--- src/rtl/isp_ol_walker_if.sv ---
// Walker-side bus: region start, VRAM read port and primitive descriptor stream.
interface isp_ol_walker_if #(parameter int ADDR_W = 24);
    logic              start;
    logic [ADDR_W-1:0] list_addr;
    logic [ADDR_W-1:0] param_base;
    logic              vram_rd;
    logic [ADDR_W-1:0] vram_addr;
    logic [31:0]       vram_din;
    logic              prim_valid;
    logic              prim_ready;
    logic [ADDR_W-1:0] prim_addr;
    logic [1:0]        prim_type;
    logic [3:0]        prim_skip;
    logic [2:0]        prim_strip_idx;
    logic              busy;
    logic              done;
    logic              abort;

    modport master (
        input  start, list_addr, param_base, vram_din, prim_ready,
        output vram_rd, vram_addr, prim_valid, prim_addr, prim_type, prim_skip,
               prim_strip_idx, busy, done, abort
    );
    modport slave (
        output start, list_addr, param_base, vram_din, prim_ready,
        input  vram_rd, vram_addr, prim_valid, prim_addr, prim_type, prim_skip,
               prim_strip_idx, busy, done, abort
    );
endinterface

--- src/rtl/isp_ol_walker.sv ---
// Object List walker: fetches tile list entries, follows links and emits one
// descriptor per strip triangle / array element to the ISP parameter parser.
module isp_ol_walker #(
    parameter int ADDR_W      = 24,
    parameter int MAX_ENTRIES = 4096
) (
    input logic            clock,
    input logic            reset,
    isp_ol_walker_if.master bus
);
    typedef enum logic [1:0] {IDLE, FETCH, DECODE, EMIT} state_t;
    localparam int CNT_W = $clog2(MAX_ENTRIES + 2);
    localparam logic [CNT_W-1:0] LIMIT = CNT_W'(MAX_ENTRIES);

    state_t            state;
    logic [ADDR_W-1:0] ptr;
    logic [ADDR_W-1:0] stride;
    logic [CNT_W-1:0]  n_entries;
    logic [5:0]        mask;
    logic [3:0]        remain;

    logic [31:0]       e;
    logic [5:0]        e_mask;
    logic [3:0]        e_skip;
    logic [ADDR_W-1:0] e_base;
    logic [ADDR_W-1:0] e_stride;
    logic [ADDR_W-1:0] e_link;
    logic [ADDR_W-1:0] ptr_next;
    logic [5:0]        next_mask;
    logic              last;

    // Lowest set bit index; bit 0 of the reordered mask is triangle 0.
    function automatic logic [2:0] first_set(input logic [5:0] m);
        first_set = '0;
        for (int i = 5; i >= 0; i--)
            if (m[i]) first_set = 3'(i);
    endfunction

    always_comb begin
        e        = bus.vram_din;
        e_mask   = '0;
        for (int i = 0; i < 6; i++) e_mask[i] = e[30-i];
        e_skip   = e[24:21];
        e_base   = bus.param_base + ADDR_W'({e[20:0], 2'b00});
        e_stride = e[29] ? ADDR_W'(60 + 16 * int'(e_skip))
                         : ADDR_W'(48 + 12 * int'(e_skip));
        e_link   = ADDR_W'({e[23:2], 2'b00});
        ptr_next = ptr + ADDR_W'(4);
        next_mask = mask & ~(6'b1 << bus.prim_strip_idx);
        last     = (bus.prim_type == 2'd0) ? (next_mask == '0) : (remain == '0);
    end

    always_ff @(posedge clock) begin
        if (reset) begin
            state              <= IDLE;
            ptr                <= '0;
            stride             <= '0;
            n_entries          <= '0;
            mask               <= '0;
            remain             <= '0;
            bus.vram_rd        <= 1'b0;
            bus.vram_addr      <= '0;
            bus.prim_valid     <= 1'b0;
            bus.prim_addr      <= '0;
            bus.prim_type      <= '0;
            bus.prim_skip      <= '0;
            bus.prim_strip_idx <= '0;
            bus.busy           <= 1'b0;
            bus.done           <= 1'b0;
            bus.abort          <= 1'b0;
        end else begin
            bus.done    <= 1'b0;
            bus.abort   <= 1'b0;
            bus.vram_rd <= 1'b0;
            case (state)
                IDLE: begin
                    bus.busy <= 1'b0;
                    // done still high means busy is still visible this cycle
                    if (bus.start && !bus.done) begin
                        ptr           <= bus.list_addr & ~ADDR_W'(3);
                        bus.vram_addr <= bus.list_addr & ~ADDR_W'(3);
                        bus.vram_rd   <= 1'b1;
                        n_entries     <= '0;
                        bus.busy      <= 1'b1;
                        state         <= FETCH;
                    end
                end
                FETCH: state <= DECODE;
                DECODE: begin
                    n_entries <= n_entries + 1'b1;
                    if (n_entries >= LIMIT) begin
                        bus.done  <= 1'b1;
                        bus.abort <= 1'b1;
                        state     <= IDLE;
                    end else if (e[31:29] == 3'b111) begin
                        if (e[28]) begin
                            bus.done <= 1'b1;
                            state    <= IDLE;
                        end else begin
                            ptr           <= e_link;
                            bus.vram_addr <= e_link;
                            bus.vram_rd   <= 1'b1;
                            state         <= FETCH;
                        end
                    end else if (e[31:29] == 3'b110 || (!e[31] && e_mask == '0)) begin
                        ptr           <= ptr_next;
                        bus.vram_addr <= ptr_next;
                        bus.vram_rd   <= 1'b1;
                        state         <= FETCH;
                    end else begin
                        bus.prim_valid <= 1'b1;
                        bus.prim_addr  <= e_base;
                        bus.prim_skip  <= e_skip;
                        mask           <= e_mask;
                        remain         <= e[28:25];
                        stride         <= e_stride;
                        if (!e[31]) begin
                            bus.prim_type      <= 2'd0;
                            bus.prim_strip_idx <= first_set(e_mask);
                        end else begin
                            bus.prim_type      <= e[29] ? 2'd2 : 2'd1;
                            bus.prim_strip_idx <= '0;
                        end
                        state <= EMIT;
                    end
                end
                EMIT: begin
                    if (bus.prim_ready) begin
                        if (last) begin
                            bus.prim_valid <= 1'b0;
                            ptr            <= ptr_next;
                            bus.vram_addr  <= ptr_next;
                            bus.vram_rd    <= 1'b1;
                            state          <= FETCH;
                        end else if (bus.prim_type == 2'd0) begin
                            mask               <= next_mask;
                            bus.prim_strip_idx <= first_set(next_mask);
                        end else begin
                            remain        <= remain - 4'd1;
                            bus.prim_addr <= bus.prim_addr + stride;
                        end
                    end
                end
                default: state <= IDLE;
            endcase
        end
    end
endmodule

--- src/flat_wrapper.sv ---
// flat-port wrapper written by rule: the top's interface ports become plain ports
module isp_ol_walker_flat 
#(
    parameter int ADDR_W      = 24,
    parameter int MAX_ENTRIES = 4096
)
  (clock, reset, bus_start, bus_list_addr, bus_param_base, bus_vram_din, bus_prim_ready, bus_vram_rd, bus_vram_addr, bus_prim_valid, bus_prim_addr, bus_prim_type, bus_prim_skip, bus_prim_strip_idx, bus_busy, bus_done, bus_abort);
  isp_ol_walker_if #(.ADDR_W(ADDR_W)) bus_i ();
  input logic clock;
  input logic reset;
  input wire logic [$bits(bus_i.start)-1:0] bus_start;
  input wire logic [$bits(bus_i.list_addr)-1:0] bus_list_addr;
  input wire logic [$bits(bus_i.param_base)-1:0] bus_param_base;
  input wire logic [$bits(bus_i.vram_din)-1:0] bus_vram_din;
  input wire logic [$bits(bus_i.prim_ready)-1:0] bus_prim_ready;
  output wire logic [$bits(bus_i.vram_rd)-1:0] bus_vram_rd;
  output wire logic [$bits(bus_i.vram_addr)-1:0] bus_vram_addr;
  output wire logic [$bits(bus_i.prim_valid)-1:0] bus_prim_valid;
  output wire logic [$bits(bus_i.prim_addr)-1:0] bus_prim_addr;
  output wire logic [$bits(bus_i.prim_type)-1:0] bus_prim_type;
  output wire logic [$bits(bus_i.prim_skip)-1:0] bus_prim_skip;
  output wire logic [$bits(bus_i.prim_strip_idx)-1:0] bus_prim_strip_idx;
  output wire logic [$bits(bus_i.busy)-1:0] bus_busy;
  output wire logic [$bits(bus_i.done)-1:0] bus_done;
  output wire logic [$bits(bus_i.abort)-1:0] bus_abort;
  assign bus_i.start = bus_start;
  assign bus_i.list_addr = bus_list_addr;
  assign bus_i.param_base = bus_param_base;
  assign bus_i.vram_din = bus_vram_din;
  assign bus_i.prim_ready = bus_prim_ready;
  assign bus_vram_rd = bus_i.vram_rd;
  assign bus_vram_addr = bus_i.vram_addr;
  assign bus_prim_valid = bus_i.prim_valid;
  assign bus_prim_addr = bus_i.prim_addr;
  assign bus_prim_type = bus_i.prim_type;
  assign bus_prim_skip = bus_i.prim_skip;
  assign bus_prim_strip_idx = bus_i.prim_strip_idx;
  assign bus_busy = bus_i.busy;
  assign bus_done = bus_i.done;
  assign bus_abort = bus_i.abort;
  isp_ol_walker #(.ADDR_W(ADDR_W), .MAX_ENTRIES(MAX_ENTRIES)) u_core (.clock(clock), .reset(reset), .bus(bus_i));
endmodule
--- config.mk ---
export PLATFORM = asap7
export DESIGN_NAME = isp_ol_walker_flat
export DESIGN_NICKNAME = d
export VERILOG_FILES = /design/src/rtl/isp_ol_walker_if.sv /design/src/rtl/isp_ol_walker.sv /design/src/flat_wrapper.sv
export SDC_FILE = /design/constraint.sdc
export NUM_CORES = 1
export LEC_CHECK = 0
export BUFFER_PORTS_ARGS = -buffer_cell BUFx2_ASAP7_75t_R
export CAP_MARGIN = 30
export CORE_MARGIN = 1
export CORE_UTILIZATION = 53
export CORNER = WC
export CTS_CLUSTER_DIAMETER = 50
export DETAILED_ROUTE_END_ITERATION = 12
export MAX_ROUTING_LAYER = M5
export PLACE_DENSITY = 0.81
export SLEW_MARGIN = 15
export SYNTH_ARGS = -nofsm -noshare
export SYNTH_HDL_FRONTEND = slang
export SYNTH_SLANG_ARGS = --single-unit
--- constraint.sdc ---
# times in ps, capacitances in fF
create_clock -name clock -period 510 [get_ports clock]
set_input_delay 51 -clock clock [delete_from_list [all_inputs] [get_ports clock]]
set_output_delay 51 -clock clock [all_outputs]
set_load 0.5 [all_outputs]
==> metrics.txt, run 1 <==
count leader, synth AO21x1; Critical Path RT 604 ps; Final WS setup -22.05 ps; Ys Warns 1; sequential-to-total area share from yosys stat 23.79%; first-pass GRT wire length 4224 um; RSZ-0062 raised after global routing true; placer congestion estimate 0.6459; Crit. End Element register; fmax 1880 MHz; Clock Latency Late Sink 98 ps; CTS tree built; GRT overflow 0; Worst Path Arrival 626 ps; clk buf depth 2; # diodes 0; Post-Syn Area 112.8 um^2; Fillers 1,146; maximum VDD drop 0.001732 V; CTS root buf BUFx4; final setup fails 5; R2R setup slack -22 ps; row count 53; Pwr Density 3952 nW/um^2; 1st-iter DRT viols 257; hold crit path type in -> reg; failing checks setup timing; Core Area 207.9 um^2; Die Width 16.59 um; GRT Total Usage 15.02%; Synth Flop Type DFFHQNx1; Mapped Avg Cell Area 0.1169 um^2; startpoint types register; share of the synthesized area in the top cell type 23.79%; vias in the first global route 8,767; Synth cell types 49; TritonRoute pass-1 iters 4; htree depth 3; ANT nets after route 0; WL final 2685 um; most instantiated cells after synthesis AO21x1, INVx1, DFFHQNx1, BUFx2, AND2x2; Port Buf Inserts 141; DR WL/cell 2.103 um; Sw Share 31.29%; fin. max-slew vios 0; status complete, but fails checks; Power Internal 0.3584 mW; largest cells by area after synthesis DFFHQNx1, AO21x1, AND2x2, XOR2x2, BUFx2; TritonCTS sink count 92; min cycle time layout 532.0 ps; worst relative slew slack 45.11%; Num CTS Buffers 9; fraction of registers with async set/reset 0%; Worst-Margin Slew 175.7 ps; full die area 275.1 um^2; period utilization 104.3%; Reg clk slew, reported paths 42 ps; HPWL Detailed 2064 um; Post-Place Cells 1,241; area added between synthesis and finish 17.61%; #FFs+latches synth 92; drt via density 7.563; routed vias 9,658; kind of critical path reg -> reg; Die H 16.59 um; # IOs 146; top cell type by total area after synthesis DFFHQNx1; Cells after Synth 965; initial core utilization 54.25%; Finished Layout Cells 1,277; Worst Path Max Fanout 3; TNS Setup -44.34 ps; drt drc 0; Clock power frac 24.1%; static leakage 1717 nW; nets@finish 1,252; max_cap viols 0; largest net degree at the start of global routing 44; Comb power frac 38.1%; Sequential Power Share 37.9%; Final Hold Viols 0; share of layout cells above drive strength 1 46.80%; Final Hold Slack 4.933 ps; Clock Skew 6.905 ps; Sw Pwr 0.1640 mW
[state kept, by name, indices dropped and copies added, names as in the netlist, 2 cells and up]
register                   flops
u_core.bus.prim_addr          24
u_core.ptr                    22
u_core.stride                  7
u_core.remain                  4
u_core.bus.prim_strip_idx      3
u_core.n_entries              13
u_core.state                   2
u_core.bus.prim_type           2
u_core.mask                    6
u_core.bus.prim_skip           4
[critical path, cell delays in order (launching register included)]
cell and delay [ps]:
DFFHQNx1 87, OR4x2 76, OR4x2 73, OR3x2 61, OR5x1 81, OR3x1 47, OA211x2 55, AOI21x1 21
AOI221x1 28
[cells by family after synthesis]
group,Yosys count,synth area share (%)
fa+ha+maj,34,4.086
xor+xnor,49,6.982
other cells,1,0.03879
buf+inv,181,9.568
compound gates,305,30.95
flops,92,23.79
simple gates,303,24.58
[cells in the final DEF, fill, tap and decap left out, types with 5 or more instances in the layout]
master	netlist	routed
BUFx2	66	242
AO21x1	109	108
INVx1	105	100
DFFHQNx1	92	92
AND2x2	65	64
NAND2x1	50	50
OR3x1	48	48
AND3x1	48	47
OA211x2	40	40
XOR2x2	32	32
MAJx2	32	32
OA21x2	31	31
AOI21x1	30	30
NOR2x1	29	29
OAI21x1	21	21
OR2x2	19	19
XNOR2x2	16	16
OR4x1	15	15
AO32x1	13	13
AO221x1	12	12
BUFx3	0	12
AOI221x1	10	10
AOI211x1	9	9
BUFx4	1	9
BUFx6f	4	9
AND4x1	7	7
OA22x2	6	6
OAI22x1	6	6
AOI22x1	5	5
OR5x1	5	5
[area by class of cell]
type	instances	area [um^2]	share of cell area [%]
Clock buffer	13	2.070	1.561
Clock inverter	3	0.2479	0.1869
Inverter	105	4.680	3.529
Multi-Input combinational cell	692	75.45	56.89
Sequential cell	92	26.83	20.23
Tap cell	106	3.091	2.331
Tie cell	2	0.08748	0.06596
Timing Repair Buffer	264	20.16	15.20
[through the flow]
stage                     util (%)  cell area, um^2  setup WS (ps)  power (mW)
final                        63.80            132.6         -22.05      0.5241
after global placement       61.76            128.4         -17.11      0.3956
after CTS                    63.42            131.8         -21.17      0.5197
after detailed placement     61.76            128.4         -18.40      0.3971
after floorplan                  -            113.2         -47.78      0.3501
after global routing         63.80            132.6         -30.61      0.5389
[final timing paths]
check	cells past startpoint	to	from
worst max register to register	8	u_core.ptr[23]	u_core.ptr[5]
worst max-delay path	8	u_core.ptr[23]	u_core.ptr[5]
worst min-delay path	3	u_core.ptr[11]	bus_vram_din[11]
worst min register to register	1	u_core.bus.busy	u_core.bus.busy
[layer usage]
| layer | routed length, um | GRT usage (%) | vias up |
|---|---|---|---|
| M2 | 997 | 27.48 | 5096 |
| M1 | - | - | 3788 |
| M5 | 102 | 3.539 | 0 |
| M7 | 0 | - | - |
| M3 | 1255 | 22.67 | 666 |
| M4 | 329 | 2.546 | 108 |
| M6 | 0 | - | 0 |
[timing repair]
item / 4_1_cts / 5_1_grt
hold buffers: 6 / 0
cloned: 0 / 1
endpoints found under the setup margin: 16 / 18
pin swaps: 5 / 8
hold endpoints to repair: 6 / 0
resized for setup: 4 / 7
setup buffers: 6 / 7
[power groups by stage]
stage / Clock, mW / Combinational [mW] / Sequential [mW]
2_1_floorplan: 0 / 0.143 / 0.208
3_3_place_gp: 0 / 0.190 / 0.205
3_5_place_dp: 0 / 0.191 / 0.206
4_1_cts: 0.126 / 0.195 / 0.198
5_1_grt: 0.131 / 0.208 / 0.199
6_report: 0.126 / 0.200 / 0.198
Note: power is estimated with default switching activity, not from simulation.
==> run 2: changes to the inputs <==
--- a/config.mk
+++ b/config.mk
@@ -10,6 +10,7 @@
 export CORE_MARGIN = 1
 export CORE_UTILIZATION = 53
 export CORNER = WC
+export CTS_BUF_LIST = BUFx16f_ASAP7_75t_R
 export CTS_CLUSTER_DIAMETER = 50
 export DETAILED_ROUTE_END_ITERATION = 12
 export MAX_ROUTING_LAYER = M5
==> metrics.txt, run 2 (synthesis gave the netlist of run 1 again) <==
status complete, but fails checks; failing checks setup timing; GRT overflow 0 (unchanged); share of layout cells above drive strength 1 46.53% (-0.27 points); Pwr Density 4401 nW/um^2 (+11%); GRT Total Usage 14.98% (-0.039 points); max reg flops 24 (unchanged); Top Registers u_core.bus.prim_addr (24), u_core.ptr (22), u_core.n_entries (13); Num CTS Buffers 9 (unchanged); Die H 16.59 um (unchanged); Hold Path End u_core.ptr[15]; min cycle time layout 535.4 ps (+3.329 ps); CTS root buf BUFx16f; Finished Layout Cells 1,273 (-0.31%); # IOs 146 (unchanged); Comb power frac 33.8% (-4.3 points); max_cap viols 0 (unchanged); commonest non-fill, non-tap cell in the layout BUFx2; CP max stage delay 81 ps (-6 ps); startpoint types register; largest net degree at the start of global routing 44 (unchanged); Sw Share 29.59% (-1.7 points); DR WL/cell 2.129 um (+1.2%); routed vias 9,718 (+0.62%); hold_sp bus_list_addr[15]; Power Internal 0.4132 mW (+15%); Setup WS pre-CTS -18.40 ps (unchanged); full die area 275.1 um^2 (unchanged); wl on M2 1025 um (+2.8%); Sw Pwr 0.1743 mW (+6.3%); Port Buf Inserts 141 (unchanged); fin. max-slew vios 0 (unchanged); first-pass GRT wire length 4219 um (-0.12%); hold crit path type in -> reg; # hold bufs at CTS 0 (-6); drt via density 7.634 (+0.94%); Top Layer Used M5; area added between synthesis and finish 18.75%; RSZ-0062 raised after global routing true; length of routed M4 wiring 303 um (-7.9%); R2R setup slack -25 ps (-3 ps); Clock power frac 32.0% (+7.9 points); Core Area 207.9 um^2 (unchanged); fmax 1868 MHz (-0.62%); TritonRoute pass-1 iters 4 (unchanged); Final Hold Slack 30.08 ps (+25.15 ps); worst flop-to-flop path startpoint u_core.ptr[5]; nets@finish 1,248 (-0.32%); drt drc 0 (unchanged); CP max stage cell OR5x1; ANT nets after route 0 (unchanged); Worst Path Max Fanout 3 (unchanged); Reg clk slew, reported paths 17 ps (-25 ps); Sequential Power Share 34.2% (-3.7 points); Clock Skew 5.137 ps (-1.768 ps); HPWL Detailed 2064 um (unchanged); htree depth 3 (unchanged); final setup fails 7 (+2); Die Width 16.59 um (unchanged); kind of critical path reg -> reg; WL final 2710 um (+0.93%); Critical Path RT 565 ps (-40 ps); initial core utilization 54.25% (unchanged); Clock Latency Late Sink 67 ps (-31 ps); Worst Path Arrival 590 ps (-36 ps); Fillers 1,117 (-2.5%); worst reg2reg path endpoint u_core.ptr[23]; static leakage 1751 nW (+2.0%); maximum VDD drop 0.002137 V (+23%); Post-Place Cells 1,241 (unchanged); Worst-Margin Slew 174.6 ps (-1.077 ps); TritonCTS sink count 92 (unchanged); # diodes 0 (unchanged); clk buf depth 2 (unchanged); 1st-iter DRT viols 240 (-6.6%); Hold Path Stages 3 (unchanged); Final Hold Viols 0 (unchanged); cells on worst reg2reg path 8 (unchanged); WL M3 1276 um (+1.7%); Crit. End Element register; worst relative slew slack 45.44% (+0.34 points); most frequent cells in the layout BUFx2, AO21x1, INVx1, DFFHQNx1, AND2x2; Final WS setup -25.38 ps (-3.329 ps); placer congestion estimate 0.6459 (unchanged); CTS tree built; period utilization 105.0% (+0.65 points); cells along the critical path OR4x2 > OR4x2 > OR3x2 > OR5x1 > OR3x1 > OA211x2 > AOI21x1 > AOI221x1; most used cell, CP OR4x2; vias in the first global route 8,731 (-0.41%); Top reg by flops u_core.bus.prim_addr; row count 53 (unchanged)
==> run 2: final cells by class <==
| cell class | instances | area [um^2] | area share [%] |
|---|---|---|---|
| multi-input cells | 692 | 75.51 | 56.39 |
| flip-flops and latches | 92 | 26.83 | 20.03 |
| repair buffers | 260 | 19.83 | 14.81 |
| inverters | 105 | 4.680 | 3.495 |
| clock buffers | 11 | 3.528 | 2.635 |
| well taps | 106 | 3.091 | 2.308 |
| clock inverters | 5 | 0.3499 | 0.2613 |
| tie cells | 2 | 0.08748 | 0.06533 |
==> run 2: how the worst max path moves through the flow <==
stage | startpoint | end | slack (ps) | cells past startpoint
global route | u_core.ptr[5] | u_core.ptr[23] | -34 | 8
detailed placement | u_core.ptr[5] | u_core.ptr[23] | -18 | 8
finish | u_core.ptr[5] | u_core.ptr[23] | -25 | 8
floorplan | u_core.ptr[2] | u_core.ptr[23] | -48 | 8
CTS | u_core.ptr[5] | u_core.ptr[23] | -22 | 8
global placement | u_core.ptr[5] | u_core.ptr[23] | -17 | 8
==> run 2: per-stage QoR <==
step | util, % | area [um^2] | total power, mW | TNS, ps
global placement | 61.76 | 128.4 | 0.3956 | -32.81
CTS | 63.67 | 132.4 | 0.5826 | -31.02
detailed placement | 61.76 | 128.4 | 0.3971 | -48.60
floorplan | - | 113.2 | 0.3501 | -135.9
global route | 64.42 | 133.9 | 0.6037 | -151.6
finish | 64.42 | 133.9 | 0.5893 | -88.01
==> run 2: repair_timing <==
| item | CTS | global route |
|---|---|---|
| setup buffers | 0 | 15 |
| endpoints found under the setup margin | 9 | 18 |
| gates resized for setup | 1 | 10 |
| pin swaps | 2 | 13 |
| gates cloned | 0 | 1 |
| endpoints found under the hold margin | 0 | 0 |
==> run 2: power by group through the flow <==
stage / Sequential [mW] / Combinational [mW] / Clock, mW
finish: 0.201 / 0.199 / 0.189
global route: 0.202 / 0.208 / 0.194
CTS: 0.201 / 0.193 / 0.189
detailed placement: 0.206 / 0.191 / 0
global placement: 0.205 / 0.190 / 0
floorplan: 0.208 / 0.143 / 0
==> run 2: critical path, delay by kind of cell (launching register included) <==
family           cells  cell delay (ps)
AO/OA/AOI/OAI        3              103
AND/OR/NAND/NOR      5              340
flip-flops           1               79
==> run 2: per-layer routing <==
metal	track usage, %	vias up
M5	3.568	0
M3	22.59	669
M4	2.603	105
M1	-	3780
M2	27.34	5164
M6	-	0
M7	-	-
==> run 3: changes to the inputs <==
--- a/config.mk
+++ b/config.mk
@@ -7,14 +7,15 @@
 export LEC_CHECK = 0
 export BUFFER_PORTS_ARGS = -buffer_cell BUFx2_ASAP7_75t_R
 export CAP_MARGIN = 30
+export CORE_ASPECT_RATIO = 0.7
 export CORE_MARGIN = 1
-export CORE_UTILIZATION = 53
+export CORE_UTILIZATION = 55
 export CORNER = WC
 export CTS_BUF_LIST = BUFx16f_ASAP7_75t_R
 export CTS_CLUSTER_DIAMETER = 50
 export DETAILED_ROUTE_END_ITERATION = 12
 export MAX_ROUTING_LAYER = M5
-export PLACE_DENSITY = 0.81
+export PLACE_DENSITY = 0.8
 export SLEW_MARGIN = 15
 export SYNTH_ARGS = -nofsm -noshare
 export SYNTH_HDL_FRONTEND = slang
==> constraint.sdc (replaced) <==
# times in ps, capacitances in fF
create_clock -name clock -period 573 [get_ports clock]
set_input_delay 57.3 -clock clock [delete_from_list [all_inputs] [get_ports clock]]
set_output_delay 57.3 -clock clock [all_outputs]
set_load 0.5 [all_outputs]
==> metrics.txt, run 3 (synthesis gave the netlist of run 1 again) <==
routed vias 9,393 (-3.3%); area added between synthesis and finish 12.22%; worst relative slew slack 25.72% (-20 points); final setup fails 0 (-7); nets@finish 1,171 (-6.2%); Die H 13.98 um (-16%); Finished Cell Area 126.5 um^2 (-5.5%); drt drc 0 (unchanged); full die area 267.2 um^2 (-2.9%); GRT Total Usage 15.80% (+0.81 points); maximum VDD drop 0.001826 V (-15%); Post-Place Cells 1,162 (-6.4%); cells along the critical path OR4x2 > OR4x2 > OR3x2 > OR5x1 > OR3x1 > OA211x2 > AOI21x1 > AOI221x1; # IOs 146 (unchanged); worst flop-to-flop path startpoint u_core.ptr[5]; share of layout cells above drive strength 1 42.29% (-4.2 points); worst path bufs/invs 0 (unchanged); final core occ 62.42% (-2.0 points); Worst Path Arrival 611 ps (+21 ps); WL final 2677 um (-1.2%); Reg clk slew, reported paths 20 ps (+3 ps); CP max stage cell DFFHQNx1; period utilization 97.56% (-7.4 points); Clock Latency Late Sink 70 ps (+2 ps); hold_sp bus_list_addr[15]; htree depth 3 (unchanged); Worst-Margin Slew 237.7 ps (+63.12 ps); Top reg by flops u_core.bus.prim_addr; Worst Path Max Fanout 5 (+2); commonest non-fill, non-tap cell in the layout BUFx2; CP max stage delay 87 ps (+6 ps); min cycle time layout 559.0 ps (+23.67 ps); Top Registers u_core.bus.prim_addr (24), u_core.ptr (22), u_core.n_entries (13); initial core utilization 55.62% (+1.4 points); postcts setup bufs 0 (unchanged); HPWL Detailed 2022 um (-2.0%); Final Hold Slack 33.46 ps (+3.380 ps); TritonRoute pass-1 iters 4 (unchanged); fmax 1789 MHz (-4.2%); Hold Path Stages 3 (unchanged); Finished Layout Cells 1,178 (-7.5%); static leakage 1613 nW (-7.9%); Final Hold Viols 0 (unchanged); hold crit path type in -> reg; most frequent cells in the layout BUFx2, AO21x1, INVx1, DFFHQNx1, AND2x2; CTS tree built; status completed; ANT nets after route 0 (unchanged); TritonCTS sink count 92 (unchanged); Critical Path RT 625 ps (+60 ps); CTS resizes 0 (-1); TNS Setup 0 ps (+88.01 ps); Num CTS Buffers 9 (unchanged); clk buf depth 2 (unchanged); max_cap viols 0 (unchanged); RSZ-0062 raised after global routing false; 1st-iter DRT viols 278 (+16%); worst reg2reg path endpoint u_core.ptr[23]; CP Depth 8 (unchanged); Post-DP Area 122.9 um^2 (-4.3%); R2R setup slack 14 ps (+39 ps); Die Width 19.11 um (+15%); crit-path leading delay family simple AND/OR/NAND/NOR gates; fin. max-slew vios 0 (unchanged); placer congestion estimate 0.6515 (+0.87%); Power, Total 0.5024 mW (-15%); kind of critical path reg -> reg; Core Area 202.7 um^2 (-2.5%); Clock Skew 6.638 ps (+1.502 ps); GRT overflow 0 (unchanged); startpoint types register; Port Buf Inserts 141 (unchanged); CTS root buf BUFx16f; DR WL/cell 2.272 um (+6.7%); Pwr Density 3970 nW/um^2 (-9.8%); drt via density 7.974 (+4.5%); row count 44 (-17%); cells on worst reg2reg path 8 (unchanged); most used cell, CP OR4x2; Setup WS pre-CTS 27.51 ps (+45.91 ps); # diodes 0 (unchanged); # hold bufs at CTS 0 (unchanged); largest net degree at the start of global routing 52 (+18%); vias in the first global route 8,510 (-2.5%); Final WS setup 13.96 ps (+39.33 ps); first-pass GRT wire length 4198 um (-0.50%); Crit. End Element register; Hold Path End u_core.ptr[15]; max reg flops 24 (unchanged)
run 3: layer usage:
layer | part of all wire (%) | GRT usage (%) | wire length, um
M2 | 41 | 31.97 | 1091
M3 | 42 | 21.01 | 1128
M4 | 13 | 3.131 | 357
M5 | 3.8 | 3.250 | 101
M6 | 0 | - | 0
M7 | 0 | - | 0
run 3: worst max-delay path by stage:
stage | startpoint | end | slack [ps]
after floorplan | u_core.state[1] | u_core.bus.prim_addr[18] | 10
after global placement | u_core.ptr[5] | u_core.ptr[23] | 34
after detailed placement | u_core.ptr[5] | u_core.ptr[23] | 28
after CTS | u_core.ptr[5] | u_core.ptr[23] | 18
after global routing | u_core.ptr[5] | u_core.ptr[23] | 3
final | u_core.ptr[5] | u_core.ptr[23] | 14
run 3: final cells by class:
| cell class | instances | area (um^2) |
|---|---|---|
| Fill cell | 1113 | 76.18 |
| Multi-Input combinational cell | 691 | 75.10 |
| Sequential cell | 92 | 26.83 |
| Timing Repair Buffer | 184 | 13.68 |
| Inverter | 105 | 4.607 |
| Clock buffer | 10 | 3.208 |
| Tap cell | 88 | 2.566 |
| Clock inverter | 6 | 0.4666 |
| Tie cell | 2 | 0.08748 |
run 3: report_power, final:
group          internal, mW  leakage (nW)  switching [mW]  total [mW]
Clock                0.0969          77.8          0.0642       0.161
Sequential            0.170           241          0.0117       0.182
Combinational        0.0812          1290          0.0770       0.159
run 3: tightest hold or removal path, stage by stage:
cell and delay (ps):
BUFx2 25, AOI21x1 19, AOI221x1 21
